==> src/rtl/video_pkg.sv <==
// Shared video definitions for the binary morphology stages.
//   RGB_W       : width of an RGB444 pixel word (12).
//   DEF_WIDTH   : default active pixels per line (400).
//   DEF_HEIGHT  : default active lines per frame (300).
//   dilate_state_t : control states of dilate_stream.
package video_pkg;

  localparam int RGB_W      = 12;
  localparam int DEF_WIDTH  = 400;
  localparam int DEF_HEIGHT = 300;

  typedef enum logic [2:0] {
    IDLE,
    PRIME,
    RUN,
    EOL_EXTRA,
    FLUSH
  } dilate_state_t;

endpackage

==> src/rtl/line_buf_1b.sv <==
// One line of 1-bit pixel storage, WIDTH entries deep, single port.
// The read is asynchronous, so a same-cycle write returns the old contents
// on rdata (read-before-write); this lets two instances form a row cascade.
// Ports:
//   clk   : pixel clock
//   addr  : column address
//   we    : write enable
//   wdata : bit to store at addr on the clock edge
//   rdata : current contents of addr
module line_buf_1b
  import video_pkg::*;
#(
  parameter int WIDTH = DEF_WIDTH,
  parameter int AW    = $clog2(WIDTH)
) (
  input  logic          clk,
  input  logic [AW-1:0] addr,
  input  logic          we,
  input  logic          wdata,
  output logic          rdata
);

  logic mem [WIDTH];

  assign rdata = mem[addr];

  always_ff @(posedge clk) begin
    if (we) mem[addr] <= wdata;
  end

endmodule

==> src/rtl/dilate_stream.sv <==
// Binary 3x3 dilation of a raster-order valid/ready pixel stream, zero padded
// at every frame border. Output pixel (x,y) leaves one cycle after input
// (x+1,y+1) is accepted; the right column and bottom row are produced from
// the EOL_EXTRA and FLUSH stall states.
// Build option: define DILATE_CROSS_EN for a plus-shaped kernel (centre and
// four orthogonal neighbours); otherwise the full 3x3 square is used.
// Ports:
//   clk, rst (async, active-low)
//   in_valid/in_ready  : input handshake; in_sof, in_eol, in_bit qualified by in_valid
//   out_valid/out_ready: output handshake; out_sof at (0,0), out_eol at x=WIDTH-1
//   out_value          : dilated bit replicated to 12 bits
module dilate_stream
  import video_pkg::*;
#(
  parameter int WIDTH  = DEF_WIDTH,
  parameter int HEIGHT = DEF_HEIGHT,
  parameter int CW     = 11
) (
  input  logic             clk,
  input  logic             rst,
  input  logic             in_valid,
  output logic             in_ready,
  input  logic             in_sof,
  input  logic             in_eol,
  input  logic             in_bit,
  output logic             out_valid,
  input  logic             out_ready,
  output logic             out_sof,
  output logic             out_eol,
  output logic [RGB_W-1:0] out_value
);

  localparam int AW = $clog2(WIDTH);
  localparam logic [CW-1:0] X_LAST = CW'(WIDTH - 1);
  localparam logic [CW-1:0] X_END  = CW'(WIDTH);
  localparam logic [CW-1:0] Y_LAST = CW'(HEIGHT - 1);
  localparam logic [CW-1:0] ONE    = CW'(1);
  localparam logic [CW-1:0] TWO    = CW'(2);

  // Window columns are {row above, centre row, row below} relative to the
  // output pixel: col_l/col_c are registered, col_r is the column arriving now.
  function automatic logic kernel(input logic [2:0] l, input logic [2:0] c,
                                  input logic [2:0] r);
`ifdef DILATE_CROSS_EN
    return (|c) | l[1] | r[1];
`else
    return |{l, c, r};
`endif
  endfunction

  dilate_state_t state, state_nxt;
  logic [CW-1:0] x, y, x_nxt, y_nxt;
  logic          active;
  logic [2:0]    col_l, col_c, col_r;
  logic [AW-1:0] lb_addr;
  logic          lb_we, row1_rd, row2_rd;
  logic          free, in_fire, shift, emit, emit_sof, emit_eol, emit_bit;
  logic          unused_eol;

  // Line position is taken from the x counter alone; in_eol is advisory.
  assign unused_eol = in_eol;

  assign free     = !out_valid || out_ready;
  assign emit_bit = kernel(col_l, col_c, col_r);

  always_comb begin
    state_nxt = state;
    x_nxt     = x;
    y_nxt     = y;
    shift     = 1'b0;
    emit      = 1'b0;
    emit_sof  = 1'b0;
    emit_eol  = 1'b0;
    lb_we     = 1'b0;
    col_r     = 3'b000;
    lb_addr   = (x < X_END) ? x[AW-1:0] : '0;
    in_ready  = active && free &&
                (state == IDLE || state == PRIME || state == RUN);
    in_fire   = in_valid && in_ready;
    case (state)
      IDLE: begin
        if (in_fire && in_sof) begin
          lb_we     = 1'b1;
          x_nxt     = ONE;
          y_nxt     = '0;
          state_nxt = PRIME;
        end
      end
      PRIME: begin
        if (in_fire) begin
          lb_we = 1'b1;
          if (in_sof) begin
            x_nxt = ONE;
            y_nxt = '0;
          end else if (x == X_LAST) begin
            x_nxt     = '0;
            y_nxt     = ONE;
            state_nxt = RUN;
          end else begin
            x_nxt = x + ONE;
          end
        end
      end
      RUN: begin
        // Row y-2 does not exist while the second line is arriving.
        col_r = {(y >= TWO) ? row2_rd : 1'b0, row1_rd, in_bit};
        if (in_fire) begin
          lb_we = 1'b1;
          if (in_sof) begin
            x_nxt     = ONE;
            y_nxt     = '0;
            state_nxt = PRIME;
          end else begin
            shift    = 1'b1;
            emit     = (x != '0);
            emit_sof = (x == ONE) && (y == ONE);
            if (x == X_LAST) begin
              x_nxt     = '0;
              state_nxt = EOL_EXTRA;
            end else begin
              x_nxt = x + ONE;
            end
          end
        end
      end
      EOL_EXTRA: begin
        // Right-edge pixel: col_r stays zero for the padding column.
        if (free) begin
          emit     = 1'b1;
          emit_eol = 1'b1;
          if (y == Y_LAST) begin
            x_nxt     = '0;
            state_nxt = FLUSH;
          end else begin
            y_nxt     = y + ONE;
            state_nxt = RUN;
          end
        end
      end
      FLUSH: begin
        // Bottom row: the two stored rows plus a zero row below; x runs one
        // past the last column so the final pixel sees a zero right column.
        col_r = (x < X_END) ? {row2_rd, row1_rd, 1'b0} : 3'b000;
        if (free) begin
          shift    = 1'b1;
          emit     = (x != '0);
          emit_eol = (x == X_END);
          if (x == X_END) begin
            x_nxt     = '0;
            y_nxt     = '0;
            state_nxt = IDLE;
          end else begin
            x_nxt = x + ONE;
          end
        end
      end
      default: state_nxt = IDLE;
    endcase
  end

  // Row cascade: row1 holds the previous line, row2 the one before it.
  line_buf_1b #(.WIDTH(WIDTH), .AW(AW)) u_row1 (
    .clk   (clk),
    .addr  (lb_addr),
    .we    (lb_we),
    .wdata (in_bit),
    .rdata (row1_rd)
  );

  line_buf_1b #(.WIDTH(WIDTH), .AW(AW)) u_row2 (
    .clk   (clk),
    .addr  (lb_addr),
    .we    (lb_we),
    .wdata (row1_rd),
    .rdata (row2_rd)
  );

  always_ff @(posedge clk or negedge rst) begin
    if (!rst) begin
      state     <= IDLE;
      x         <= '0;
      y         <= '0;
      active    <= 1'b0;
      out_valid <= 1'b0;
      out_sof   <= 1'b0;
      out_eol   <= 1'b0;
      out_value <= '0;
    end else begin
      state  <= state_nxt;
      x      <= x_nxt;
      y      <= y_nxt;
      active <= 1'b1;
      if (emit) begin
        out_valid <= 1'b1;
        out_sof   <= emit_sof;
        out_eol   <= emit_eol;
        out_value <= {RGB_W{emit_bit}};
      end else if (out_ready) begin
        out_valid <= 1'b0;
      end
    end
  end

  // Window columns; column 0 of each line starts with a zero left neighbour.
  always_ff @(posedge clk) begin
    if (shift) begin
      col_l <= (x == '0) ? 3'b000 : col_c;
      col_c <= col_r;
    end
  end

endmodule
==> config.mk <==
export PLATFORM = asap7
export DESIGN_NAME = dilate_stream
export DESIGN_NICKNAME = d
export VERILOG_FILES = /design/src/rtl/video_pkg.sv /design/src/rtl/line_buf_1b.sv /design/src/rtl/dilate_stream.sv
export SDC_FILE = /design/constraint.sdc
export NUM_CORES = 1
export LEC_CHECK = 0
export BUFFER_PORTS_ARGS = -buffer_cell BUFx4_ASAP7_75t_R
export CORE_ASPECT_RATIO = 1.4
export CORE_MARGIN = 1
export CORE_UTILIZATION = 60
export CORNER = BC
export DETAILED_ROUTE_END_ITERATION = 10
export PLACE_DENSITY = 0.81
export SYNTH_ARGS = -nofsm -noshare
export SYNTH_HDL_FRONTEND = slang
export SYNTH_HIERARCHICAL = 1
export SYNTH_MINIMUM_KEEP_SIZE = 0
export SYNTH_SLANG_ARGS = --single-unit
export TNS_END_PERCENT = 10
==> constraint.sdc <==
# times in ps, capacitances in fF
create_clock -name clk -period 720 [get_ports clk]
set_input_delay 144 -clock clk [delete_from_list [all_inputs] [get_ports clk]]
set_output_delay 144 -clock clk [all_outputs]
set_load 1 [all_outputs]
==> asap7_excerpts/config.mk <==
# Some lines of asap7/config.mk
# A value set with ?= is a default, which the design's own settings replace.
export DONT_USE_CELLS          = *x1p*_ASAP7* *xp*_ASAP7*
export DONT_USE_CELLS          += SDF* ICG*
export PLACE_DENSITY ?= 0.60
export MIN_ROUTING_LAYER       ?= M2
export MIN_CLK_ROUTING_LAYER   ?= M4
export MAX_ROUTING_LAYER       ?= M7
==> asap7_excerpts/tech.lef <==
# Some lines of asap7/lef/asap7_tech_1x_201209.lef
LAYER M1
  TYPE ROUTING ;
  DIRECTION VERTICAL ;
  PITCH 0.036 ;
  WIDTH 0.018 ;
END M1
LAYER M2
  TYPE ROUTING ;
  DIRECTION HORIZONTAL ;
  WIDTH 0.018 ;
  PITCH 0.045 0.036 ;
END M2
LAYER M3
  TYPE ROUTING ;
  DIRECTION VERTICAL ;
  PITCH 0.036 ;
  WIDTH 0.018 ;
END M3
LAYER M4
  TYPE ROUTING ;
  DIRECTION HORIZONTAL ;
  PITCH 0.048 ;
  WIDTH 0.024 ;
END M4
LAYER M5
  TYPE ROUTING ;
  DIRECTION VERTICAL ;
  PITCH 0.048 ;
  WIDTH 0.024 ;
END M5
LAYER M6
  TYPE ROUTING ;
  DIRECTION HORIZONTAL ;
  PITCH 0.064 ;
  WIDTH 0.032 ;
END M6
LAYER M7
  TYPE ROUTING ;
  DIRECTION VERTICAL ;
  PITCH 0.064 ;
  WIDTH 0.032 ;
  TYPE ROUTING ;
  DIRECTION VERTICAL ;
END M7
# Some lines of asap7/lef/asap7sc7p5t_28_R_1x_220121a.lef
SITE asap7sc7p5t
  CLASS CORE ;
  SIZE 0.054 BY 0.270 ;
END asap7sc7p5t
==> asap7_excerpts/setRC.tcl <==
# Some lines of asap7/setRC.tcl
# kohm/um and fF/um, for estimates until the routed wires are extracted.
set_layer_rc -layer M2 -resistance 4.62311E-02 -capacitance 1.84542E-01
set_layer_rc -layer M3 -resistance 3.63251E-02 -capacitance 1.53955E-01
set_layer_rc -layer M4 -resistance 2.03083E-02 -capacitance 1.89434E-01
set_layer_rc -layer M5 -resistance 1.93005E-02 -capacitance 1.71593E-01
set_layer_rc -layer M6 -resistance 1.18619E-02 -capacitance 1.76146E-01
set_layer_rc -layer M7 -resistance 1.25311E-02 -capacitance 1.47030E-01
set_wire_rc -signal -resistance 3.23151E-02 -capacitance 1.73323E-01
set_wire_rc -clock -resistance 5.13971E-02 -capacitance 1.44549E-01
==> asap7_excerpts/cells.lib <==
/* Parts of the Liberty data used for synthesis and timing (excerpt, values as in the source). It
   holds, for a selection of cell families, the type with the most total area after synthesis. It
   also covers part of the worst setup path after layout. Some of that path's arcs have their delay
   table, with only the index points near the path's slews and loads. Where several tables fit an
   arc's edges, the slowest sets its delay; tables that set no delay on this path are left out.
   Units and nominal conditions, the same in each file, are given once. Other cells, attributes and
   tables are omitted. */
/* asap7/lib/NLDM/asap7sc7p5t_AO_RVT_FF_nldm_211120.lib.gz */
library (asap7sc7p5t_AO_RVT_FF_nldm_211120) {
  delay_model : table_lookup;
  capacitive_load_unit (1,ff);
  leakage_power_unit : "1pW";
  time_unit : "1ps";
  voltage_unit : "1V";
  nom_temperature : 0;
  nom_voltage : 0.77;
  operating_conditions (PVT_0P77V_0C) {
    process : 1;
    temperature : 0;
    voltage : 0.77;
  }
  lu_table_template (delay_template_7x7_x1) {
    variable_1 : input_net_transition;
    variable_2 : total_output_net_capacitance;
  }
  cell (AOI21x1_ASAP7_75t_R) {
    area : 0.11664;
    leakage_power () {
      value : 80.7926;
    }
    pin (Y) {
      direction : output;
      function : "(!A1 * !B) + (!A2 * !B)";
      timing () {
        related_pin : "B";
        timing_sense : negative_unate;
        timing_type : combinational;
        when : "(A1 * !A2)";
        cell_fall (delay_template_7x7_x1) {
          index_1 ("10, 20, 40");
          index_2 ("1.44, 2.88");
          values ( \
            "8.12205, 10.7903", \
            "10.2935, 13.6661", \
            "13.1575, 17.6704" \
          );
        }
      }
    }
    pin (A1) {
      direction : input;
      capacitance : 1.23979;
      rise_capacitance : 1.22328;
      fall_capacitance : 1.23979;
    }
    pin (A2) {
      direction : input;
      capacitance : 1.08977;
      rise_capacitance : 1.08884;
      fall_capacitance : 1.08977;
    }
    pin (B) {
      direction : input;
      capacitance : 1.24162;
      rise_capacitance : 1.24162;
      fall_capacitance : 1.23913;
    }
  }
}
/* asap7/lib/NLDM/asap7sc7p5t_INVBUF_RVT_FF_nldm_220122.lib.gz */
library (asap7sc7p5t_INVBUF_RVT_FF_nldm_211120) {
  lu_table_template (delay_template_7x7_x1) {
    variable_1 : input_net_transition;
    variable_2 : total_output_net_capacitance;
  }
  cell (BUFx6f_ASAP7_75t_R) {
    area : 0.1458;
    pin (Y) {
      direction : output;
      function : "A";
      timing () {
        related_pin : "A";
        timing_sense : positive_unate;
        timing_type : combinational;
        cell_fall (delay_template_7x7_x1) {
          index_1 ("40, 80, 160");
          index_2 ("92.16, 184.32");
          values ( \
            "57.9089, 94.2168", \
            "64.7215, 101.006", \
            "74.0139, 110.301" \
          );
        }
      }
    }
    pin (A) {
      direction : input;
      capacitance : 1.33316;
      rise_capacitance : 1.33316;
      fall_capacitance : 1.32962;
    }
  }
}
/* asap7/lib/NLDM/asap7sc7p5t_OA_RVT_FF_nldm_211120.lib.gz */
library (asap7sc7p5t_OA_RVT_FF_nldm_211120) {
  lu_table_template (delay_template_7x7_x1) {
    variable_1 : input_net_transition;
    variable_2 : total_output_net_capacitance;
  }
  cell (OA211x2_ASAP7_75t_R) {
    area : 0.11664;
    leakage_power () {
      value : 109.87;
    }
    pin (Y) {
      direction : output;
      function : "(A1 * B * C) + (A2 * B * C)";
    }
    pin (A1) {
      direction : input;
      capacitance : 0.541166;
      rise_capacitance : 0.536639;
      fall_capacitance : 0.541166;
    }
    pin (A2) {
      direction : input;
      capacitance : 0.570419;
      rise_capacitance : 0.570067;
      fall_capacitance : 0.570419;
    }
    pin (B) {
      direction : input;
      capacitance : 0.437017;
      rise_capacitance : 0.437017;
      fall_capacitance : 0.430291;
    }
    pin (C) {
      direction : input;
      capacitance : 0.447261;
      rise_capacitance : 0.447261;
      fall_capacitance : 0.439142;
    }
  }
  cell (OA33x2_ASAP7_75t_R) {
    area : 0.1458;
    pin (Y) {
      direction : output;
      function : "(A1 * B1) + (A1 * B2) + (A1 * B3) + (A2 * B1) + (A2 * B2) + (A2 * B3) + (A3 * B1) + (A3 * B2) + (A3 * B3)";
      timing () {
        related_pin : "A2";
        timing_sense : positive_unate;
        timing_type : combinational;
        when : "(!A1 * !A3 * B1 * B2 * B3)";
        cell_fall (delay_template_7x7_x1) {
          index_1 ("10, 20");
          index_2 ("1.44, 2.88");
          values ( \
            "30.1367, 33.178", \
            "32.372, 35.4243" \
          );
        }
      }
    }
    pin (A1) {
      direction : input;
      capacitance : 0.578531;
      rise_capacitance : 0.577624;
      fall_capacitance : 0.578531;
    }
    pin (A2) {
      direction : input;
      capacitance : 0.549407;
      rise_capacitance : 0.548142;
      fall_capacitance : 0.549407;
    }
    pin (A3) {
      direction : input;
      capacitance : 0.613542;
      rise_capacitance : 0.613542;
      fall_capacitance : 0.606359;
    }
    pin (B1) {
      direction : input;
      capacitance : 0.612837;
      rise_capacitance : 0.605274;
      fall_capacitance : 0.612837;
    }
    pin (B2) {
      direction : input;
      capacitance : 0.593412;
      rise_capacitance : 0.585787;
      fall_capacitance : 0.593412;
    }
    pin (B3) {
      direction : input;
      capacitance : 0.648884;
      rise_capacitance : 0.648884;
      fall_capacitance : 0.648572;
    }
  }
}
/* asap7/lib/NLDM/asap7sc7p5t_SIMPLE_RVT_FF_nldm_211120.lib.gz */
library (asap7sc7p5t_SIMPLE_RVT_FF_nldm_250407) {
  lu_table_template (delay_template_7x7) {
    variable_1 : input_net_transition;
    variable_2 : total_output_net_capacitance;
  }
  cell (AND3x1_ASAP7_75t_R) {
    area : 0.08748;
    cell_leakage_power : 64.4823;
    leakage_power () {
      value : 64.4823;
    }
    pin (Y) {
      direction : output;
      function : "(A * B * C)";
    }
    pin (A) {
      direction : input;
      capacitance : 0.653322;
      rise_capacitance : 0.652422;
      fall_capacitance : 0.653322;
    }
    pin (B) {
      direction : input;
      capacitance : 0.612447;
      rise_capacitance : 0.612447;
      fall_capacitance : 0.601276;
    }
    pin (C) {
      direction : input;
      capacitance : 0.645417;
      rise_capacitance : 0.645417;
      fall_capacitance : 0.633478;
    }
  }
  cell (NAND2x1_ASAP7_75t_R) {
    area : 0.08748;
    cell_leakage_power : 73.0228;
    leakage_power () {
      value : 73.0228;
    }
    pin (Y) {
      direction : output;
      function : "(!A) + (!B)";
    }
    pin (A) {
      direction : input;
      capacitance : 1.07898;
      rise_capacitance : 1.07898;
      fall_capacitance : 1.04531;
    }
    pin (B) {
      direction : input;
      capacitance : 1.08055;
      rise_capacitance : 1.07894;
      fall_capacitance : 1.08055;
    }
  }
  cell (NAND3x1_ASAP7_75t_R) {
    area : 0.16038;
    pin (Y) {
      direction : output;
      function : "(!A) + (!B) + (!C)";
      timing () {
        related_pin : "C";
        timing_sense : negative_unate;
        timing_type : combinational;
        cell_rise (delay_template_7x7) {
          index_1 ("20, 40, 80, 160");
          index_2 ("1.44, 2.88, 5.76");
          values ( \
            "17.9823, 21.9882, 29.7872", \
            "23.981, 28.7165, 36.8085", \
            "32.8168, 38.9206, 49.321", \
            "46.1812, 53.8823, 67.5979" \
          );
        }
      }
    }
    pin (A) {
      direction : input;
      capacitance : 1.42068;
      rise_capacitance : 1.41627;
      fall_capacitance : 1.42068;
    }
    pin (B) {
      direction : input;
      capacitance : 1.38196;
      rise_capacitance : 1.38196;
      fall_capacitance : 1.33708;
    }
    pin (C) {
      direction : input;
      capacitance : 1.33341;
      rise_capacitance : 1.33341;
      fall_capacitance : 1.28371;
    }
  }
  cell (OR4x1_ASAP7_75t_R) {
    area : 0.10206;
    pin (Y) {
      direction : output;
      function : "(A) + (B) + (C) + (D)";
      timing () {
        related_pin : "A";
        timing_sense : positive_unate;
        timing_type : combinational;
        cell_fall (delay_template_7x7) {
          index_1 ("5, 10, 20");
          index_2 ("1.44, 2.88");
          values ( \
            "24.5747, 29.284", \
            "25.6279, 30.3266", \
            "28.3186, 33.0125" \
          );
        }
      }
    }
    pin (A) {
      direction : input;
      capacitance : 0.65693;
      rise_capacitance : 0.65693;
      fall_capacitance : 0.65538;
    }
    pin (B) {
      direction : input;
      capacitance : 0.613645;
      rise_capacitance : 0.602144;
      fall_capacitance : 0.613645;
    }
    pin (C) {
      direction : input;
      capacitance : 0.612334;
      rise_capacitance : 0.599666;
      fall_capacitance : 0.612334;
    }
    pin (D) {
      direction : input;
      capacitance : 0.630443;
      rise_capacitance : 0.61667;
      fall_capacitance : 0.630443;
    }
  }
}
/* asap7/lib/NLDM/asap7sc7p5t_SEQ_RVT_FF_nldm_220123.lib */
library (asap7sc7p5t_SEQ_RVT_FF_nldm_220123) {
  lu_table_template (delay_template_7x7) {
    variable_1 : input_net_transition;
    variable_2 : total_output_net_capacitance;
  }
  cell (DFFASRHQNx1_ASAP7_75t_R) {
    area : 0.37908;
    pin (QN) {
      direction : output;
      function : "IQN";
      timing () {
        related_pin : "CLK";
        timing_sense : non_unate;
        timing_type : rising_edge;
        cell_fall (delay_template_7x7) {
          index_1 ("10, 20, 40");
          index_2 ("5.76, 11.52, 23.04");
          values ( \
            "57.9249, 73.4601, 101.169", \
            "60.73, 76.2625, 103.966", \
            "64.8754, 80.4174, 108.155" \
          );
        }
      }
    }
    pin (CLK) {
      direction : input;
      capacitance : 0.503152;
      rise_capacitance : 0.503152;
      fall_capacitance : 0.502958;
    }
    pin (D) {
      direction : input;
      capacitance : 0.623429;
      rise_capacitance : 0.623429;
      fall_capacitance : 0.620511;
    }
    pin (RESETN) {
      direction : input;
      capacitance : 0.802909;
      rise_capacitance : 0.802909;
      fall_capacitance : 0.800303;
    }
    pin (SETN) {
      direction : input;
      capacitance : 1.16446;
      rise_capacitance : 1.16211;
      fall_capacitance : 1.16446;
    }
    ff (IQN,IQNN) {
      clear : "!SETN";
      clocked_on : "CLK";
      next_state : "!D";
      preset : "!RESETN";
    }
  }
  cell (DFFHQNx1_ASAP7_75t_R) {
    area : 0.2916;
    leakage_power () {
      value : 150.698;
    }
    pin (QN) {
      direction : output;
      function : "IQN";
    }
    pin (CLK) {
      direction : input;
      capacitance : 0.52201;
      rise_capacitance : 0.517449;
      fall_capacitance : 0.52201;
    }
    pin (D) {
      direction : input;
      capacitance : 0.62135;
      rise_capacitance : 0.62135;
      fall_capacitance : 0.619256;
    }
    ff (IQN,IQNN) {
      clocked_on : "CLK";
      next_state : "!D";
    }
  }
}
# After elaboration in Yosys (flattened, before gate mapping)
# Memory sizes are Yosys's and may differ from the RTL's.
# Cells that the tools add are included.
totals:
  register_bits: 36
  mem_bits_rw: 800
  out_inout_bits: 16
  wordCells: 115
  input_bits: 7
  mem_count: 2
mem_list:
  columns: ["name", "depth", "width", "rd", "rd_ports_with_merged_regs", "write_ports", "line", "source"]
  rows:
  - ["u_row1.mem", 400, 1, 1, 0, 1, "line_buf_1b.sv:23", "logic mem [WIDTH];"]
  - ["u_row2.mem", 400, 1, 1, 0, 1, "line_buf_1b.sv:23", null]
classes:
  n_lt_le_gt_ge: 2
  n_eq_ne: 23
  n_reduce_logical: 20
  add_sub_neg: 2
  muxes: 56
ops:
  columns: ["operator", "count"]
  rows:
  - ["$mux 11", 18]
  - ["$pmux 11 s5", 1]
  - ["$pmux 11 s4", 1]
  - ["$mux 3", 12]
  - ["$eq 11x9->1 const B", 3]
  - ["$add 11x1->11 const B", 2]
  - ["$eq 11x1->1 const B", 2]
  - ["$ne 2x2->1 const B", 9]
  - ["$mux 1", 17]
  - ["$pmux 3 s5", 1]
  - ["$ge 11x2->1 const B", 1]
  - ["$logic_not 11->1", 1]
  - ["$lt 11x9->1 const B", 1]
  - ["$reduce_bool 11->1", 1]
  - ["$reduce_and 10->1", 1]
  - ["$mux 9", 1]
  - ["$reduce_and 9->1", 1]
  - ["$reduce_or 9->1", 1]
  - ["$eq 3x2->1 const B", 2]
  - ["$ne 2x1->1 const B", 3]
  - ["$ne 3x2->1 const B", 2]
  - ["$pmux 1 s2", 3]
  - ["$pmux 3 s2", 1]
  - ["$reduce_and 6->1", 1]
  - ["other kinds (11)", 17]

# Depth between registers and ports, before layout
depth:
  depth_word: 10
  depth_mapped: 19
  mapped_depth_nobuf: 15

# Hierarchy
# Netlist, hierarchy kept.
by_module_without_submodules:
  columns: ["module", "instances", "cells_per_inst", "area_per_inst_um2", "seq_area_each_um2"]
  rows:
  - ["line_buf_1b", 2, 2681, 317.946, 116.640]
  - ["dilate_stream", 1, 301, 38.229, 13.122]

# Least setup slack after synthesis
# No wires, ideal clock.
synth_timing:
  kind: "register to register"
  startpoint: "reg x[7]"
  endpoint: "mem u_row2.mem[152]"
  t_required_ps: 712.4
  path_slack_ps: 279.7
  arrival_ps: 432.8
  synth_period_minus_slack_ps: 440.3
  path_stages_with_launch: 19
  path_cell_list: "DFFASRHQNx1 > BUFx2 > NOR2x1 > AO21x1 > BUFx2 > NOR2x1 > INVx2 > BUFx2 > BUFx3 > OA211x2 > OR4x1 > AO21x1 > AND3x1 > OR4x1 > OR4x1 > BUFx2 > BUFx2 > AND3x1 > AO21x1"
synth_via:
  elab_chain_len: 3
synth_rtl:
  columns: ["element", "line", "source"]
  rows:
  - ["from (decl)", "dilate_stream.sv:52", "logic [CW-1:0] x, y, x_nxt, y_nxt;"]
  - ["from (signal assigned)", "dilate_stream.sv:190", "x <= x_nxt;"]
  - ["$lt 11x9->1", "dilate_stream.sv:76", "lb_addr = (x < X_END) ? x[AW-1:0] : '0;"]
  - ["$mux 9", "dilate_stream.sv:76", null]
  - ["net lb_addr[0]", "dilate_stream.sv:55", "logic [AW-1:0] lb_addr;"]
  - ["$mem_v2 400x1", null, null]
  - ["net row1_rd", "dilate_stream.sv:56", "logic lb_we, row1_rd, row2_rd;"]
  - ["to (decl)", "line_buf_1b.sv:23", null]
# The timed path passes the listed nets, and every way through them passes these cells.

# Worst setup path after layout
layout_timing:
  startpoint: "reg x[6]"
  endpoint: "reg, netlist name out_value[0]"
layout_via:
  elab_chain_len: 6
layout_rtl:
  columns: ["element", "line", "source"]
  rows:
  - ["$lt 11x9->1 (*)", "dilate_stream.sv:76", null]
  - ["$mux 9 (*)", "dilate_stream.sv:76", null]
  - ["net lb_addr[1]", "dilate_stream.sv:55", null]
  - ["$mem_v2 400x1 (*)", null, null]
  - ["net row2_rd", "dilate_stream.sv:56", null]
  - ["$mux 3 / $mux 1 (equally long branches)", "dilate_stream.sv:143, dilate_stream.sv:106", null]
  - ["$pmux 3 s2 (*)", "dilate_stream.sv:80", "case (state)"]
  - ["$reduce_or 9->1 (*)", "dilate_stream.sv:47", "return |{l, c, r};"]
# The timed path passes the listed nets; every way through them passes the cells marked *.
# A chain may end at the register's enable or synchronous reset.

# Use of the excerpt's cells after synthesis
synth_cells_by_type:
  columns: ["cell_type", "count", "area_um2"]
  rows:
  - ["DFFHQNx1", 806, 235.030]
  - ["AND3x1", 877, 76.720]
  - ["NAND2x1", 814, 71.209]
  - ["AOI21x1", 407, 47.472]
  - ["OA211x2", 395, 46.073]
  - ["DFFASRHQNx1", 30, 11.372]
  - ["OA33x2", 69, 10.060]
  - ["BUFx6f", 16, 2.333]
  - ["OR4x1", 16, 1.633]
  - ["NAND3x1", 2, 0.321]
  - ["other types (32)", 2231, 171.898]
  - ["all cells", 5663, 674.121]

# Worst setup path after layout, arc by arc
# With extracted wires. A load is pins plus wire; the timer also models wire resistance, so a delay can differ from the table's value at that load.
layout_path_start:
  kind: "register to register"
  launch_clock_arrival_ps: 75.3
layout_path_arcs:
  columns: ["cell_type", "pins", "edges", "input_wire_delay_ps", "input_transition_ps", "output_load_fF", "arc_delay_ps"]
  rows:
  - ["DFFASRHQNx1", "CLK->QN", "rise->fall", 0.0, 15.0, 7.38, 63.4]
  - ["NAND3x1", "C->Y", "fall->rise", 0.7, 50.2, 1.91, 27.8]
  - ["AO21x1", "A1->Y", "rise->rise", 0.2, 29.3, 13.89, 49.7]
  - ["NOR2x2", "B->Y", "rise->fall", 2.7, 90.2, 10.71, 35.7]
  - ["BUFx3", "A->Y", "fall->fall", 0.5, 51.1, 40.69, 51.2]
  - ["BUFx6f", "A->Y", "fall->fall", 8.5, 82.0, 127.61, 40.9]
  - ["OA211x2", "A2->Y", "fall->fall", 130.2, 412.8, 0.71, 79.3]
  - ["OA33x2", "A2->Y", "fall->fall", 0.1, 18.3, 0.95, 30.9]
  - ["AO21x1", "A1->Y", "fall->fall", 0.1, 12.3, 3.10, 22.5]
  - ["AND4x1", "A->Y", "fall->fall", 1.1, 20.4, 1.32, 16.1]
  - ["AO22x1", "B2->Y", "fall->fall", 0.3, 9.3, 1.26, 20.0]
  - ["OR4x1", "A->Y", "fall->fall", 0.2, 11.3, 1.52, 26.2]
  - ["INVx1", "A->Y", "fall->rise", 0.3, 14.3, 2.75, 13.4]
  - ["AOI21x1", "B->Y", "rise->fall", 0.8, 20.2, 2.04, 11.7]
  - ["AOI211x1", "C->Y", "fall->rise", 0.1, 16.1, 1.50, 14.8]
  - ["AOI21x1", "A2->Y", "rise->fall", 0.2, 21.2, 0.81, 8.6]
layout_capture:
  arrival_ps: 733.4
  t_required_ps: 789.8
  path_slack_ps: 56.4

==> impl_metrics.csv <==
group,metric,value,unit
critical_path,reg2reg_slack,56,ps
critical_path,crit_path_end,"out_value[0]",
synth,synth_flop_cell,"DFFHQNx1",
power,ir_drop,5458,uV
synth,synthArstFlopShare,3.589,%
detailed_routing,via_per_inst,8.284,
sta,finalCriticalPeriod,663.6,ps
sta,rsz0062_at_grt,"false",
clocking,clockBufferDepth,3,
clocking,cts_htree_levels,2,
clocking,cts_setup_buffers,0,
sta,final.setup.worst_slack,56.35,ps
detailed_routing,num_vias,46480,
global_routing,grt_max_degree,150,
sta,fin_setup_tns,0,ps
sta,max_freq,1.507,GHz
power,comb_power_share,39.4,%
detailed_routing,wirelength,13470,um
global_routing,grt_util_all_layers,12.32,%
synth,ys_ff_latch,836,
floorplanning,core_area,1115,sq um
critical_path,criticalPathCategory,"reg -> reg",
hold_path,min_path_type,"reg -> reg",
floorplanning,rows,146,
synth,synth_area,674.1,sq um
power,p_per_area,7928,nW/um^2
sta,slew_violations,86,
sta,finalHoldViolCount,0,
placed_design,dp_cells,5533,
detailed_routing,first_pass_iters,5,
synth,yosys_warnings,34,
finish,seq_area,246.4,sq um
detailed_routing,drcViolationCount,0,
run,maxCapViolCount,0,
critical_path,cp.required,790,ps
global_routing,grt-ovfl-total,0,
sta,tightest_slew,422.5,ps
finish,stdcell_count,5611,
detailed_routing,detail_route.iter0.violations,1695,
floorplanning,die-area,1263,sq um
critical_path,crit_fanout,134,
synth,ys_types,42,
clocking,root_buffer,"BUFx8",
detailed_routing,wl_per_cell,2.401,um
floorplanning,num_io_pins,23,
synth,ys_seq_area_share,36.55,%
placed_design,dp_hpwl,7542,um
clocking,cts_buffers,42,
global_routing,grt_pass1_vias,41550,
clocking,post_cts_resized,0,
finish,syn2layout_area_growth,-0.7764,%
critical_path,start_kind,"flop",
finish,multi_input_area,362.3,sq um
power,intPower,3.222,mW
placed_design,place.gp.congestion,0.5526,
synth,netlist_instances,5663,
critical_path,crit_start,"x[6]",
global_routing,grt_pass1_wl,20800,um
critical_path,reg2reg_from,"x[6]",
finish,n_antenna_cell,0,
critical_path,worstRegToRegCells,15,
placed_design,pre_cts_ws,110.4,ps
finish,fillCellCount,5609,
detailed_routing,ant_nets,0,
finish,final_nets,5218,
critical_path,reg2reg_to,"out_value[0]",
clocking,cts_hold_buf,0,
clocking,cts_tree,"built",
critical_path,end_kind,"flop",
placed_design,numPortBuffers,21,
outcome,failed_checks,"slew limit",
floorplanning,die_y,41.66,um
clocking,cts_sinks,836,
outcome,status,"finished, violations left",
power,p_leak,480.1,nW
clocking,clk_pin_slew,15,ps
sta,setup_violations,0,
clocking,clk_latency,79,ps
floorplanning,initial_utilization,60.44,%
critical_path,cp.arrival,733,ps
power,pwr-share-clk,25.6,%
finish,drive_above_1_share,21.77,%
sta,slew_headroom,-32.03,%
power,p_sw,2.080,mW
sta,min_period_over_period,92.17,%
sta,final.setup_skew,9.793,ps
floorplanning,die_x,30.33,um
synth,synth_area_per_cell,0.1190,sq um
finish,final_util,59.97,%
power,pwr-share-seq,34.9,%
power,swShare,39.23,%
-- critical path, cell delays in order (launching register included) --
cell and delay (ps):
DFFASRHQNx1 63, NAND3x1 28, AO21x1 50, NOR2x2 36, BUFx3 51, BUFx6f 41
OA211x2 79, OA33x2 31, AO21x1 22, AND4x1 16, AO22x1 20, OR4x1 26
INVx1 13, AOI21x1 12, AOI211x1 15, AOI21x1 9
-- routing by layer --
metal  track usage [%]  wire [um]  vias up
M1                   -          -    18170
M2               26.50       4654    25520
M3               28.97       7353     2556
M4               1.419       1138      230
M5               2.135        324        2
M6                   0          3        0
M7                   0          0        -
-- metrics by stage --
| stage | power (mW) | instance area (sq um) | hold slack, ps |
|---|---|---|---|
| 2_1_floorplan | 3.871 | 675.4 | 33.72 |
| 3_3_place_gp | 3.967 | 649.4 | 34.48 |
| 3_5_place_dp | 3.974 | 649.4 | 34.99 |
| 4_1_cts | 5.280 | 668.9 | 35.21 |
| 5_1_grt | 5.414 | 668.9 | 36.54 |
| 6_report | 5.303 | 668.9 | 35.15 |
-- sequential cells by signal, indices dropped and copies added, names as in the netlist --
register / cells
active: 1
col_c: 3
col_l: 3
out_eol: 1
out_sof: 1
out_valid: 1
out_value: 1
state: 3
u_row1/mem: 400
u_row2/mem: 400
x: 11
y: 11
-- cells in the final DEF, fill, tap and decap left out, types with 11 or more instances in the layout --
cell type	instances
AND3x1	872
AOI21x1	407
AND4x2	11
AND2x2	61
OA211x2	395
NAND2x1	814
TIEHIx1	31
OA33x2	69
DFFASRHQNx1	30
BUFx16f	40
AO32x1	12
OR4x1	15
BUFx3	32
DFFHQNx1	806
OA21x2	11
BUFx6f	23
BUFx4	20
OR2x2	413
OR3x1	92
AO21x1	465
INVx1	454
NOR2x1	50
AND4x1	22
-- layout make-up --
cell class              instances  share of cell area [%]
well taps                     366                   1.596
tie cells                      31                  0.2027
flip-flops and latches        836                   36.84
clock buffers                  63                   2.657
clock inverters                15                  0.2507
inverters                     457                   2.995
multi-input cells            3767                   54.17
repair buffers                 76                   1.290
-- cell usage after synthesis, types with 2 or more instances --
cell | instances | share of area, %
AO21x1 | 465 | 6.0
AND5x1 | 8 | 0.14
DFFASRHQNx1 | 30 | 1.7
OAI21x1 | 10 | 0.17
AOI211x1 | 3 | 0.078
BUFx2 | 530 | 5.7
BUFx4f | 5 | 0.087
BUFx12f | 2 | 0.078
AO211x2 | 2 | 0.069
NOR2x1 | 52 | 0.67
OAI22x1 | 5 | 0.11
OR2x2 | 413 | 5.4
AND3x1 | 877 | 11
INVx1 | 454 | 2.9
OR4x1 | 16 | 0.24
AO22x1 | 7 | 0.14
OA33x2 | 69 | 1.5
OA211x2 | 395 | 6.8
AND4x1 | 33 | 0.50
INVx2 | 3 | 0.026
AO32x1 | 12 | 0.21
OA21x2 | 11 | 0.17
BUFx3 | 49 | 0.64
AND5x2 | 3 | 0.13
BUFx6f | 16 | 0.35
DFFHQNx1 | 806 | 35
AOI21x1 | 407 | 7.0
NAND3x1 | 2 | 0.048
NAND2x1 | 814 | 11
OR3x1 | 92 | 1.2
AND2x2 | 61 | 0.79
-- power by group through the flow --
stage / registers [mW] / logic, mW / clock network, mW
after floorplan: 1.90 / 1.97 / 0
after global placement: 1.91 / 2.05 / 0
after detailed placement: 1.91 / 2.06 / 0
after CTS: 1.85 / 2.06 / 1.36
after global routing: 1.85 / 2.16 / 1.41
final: 1.85 / 2.09 / 1.36
-- worst min-delay path by stage --
stage / start / to / cells after the start
after CTS: col_l[0] / col_l[0] / 1
after floorplan: col_l[0] / col_l[0] / 1
final: col_l[0] / col_l[0] / 1
after global placement: col_l[0] / col_l[0] / 1
after detailed placement: col_l[0] / col_l[0] / 1
after global routing: col_l[2] / col_l[2] / 1
-- cell families after synthesis --
| group | synth area share [%] |
|---|---|
| other cells | 0.006488 |
| compound gates | 22.47 |
| xor+xnor | 0.02379 |
| fa+ha+maj | 0.01947 |
| flops | 36.55 |
| buf+inv | 9.849 |
| simple gates | 31.08 |
(Power assumes the default switching activity.)
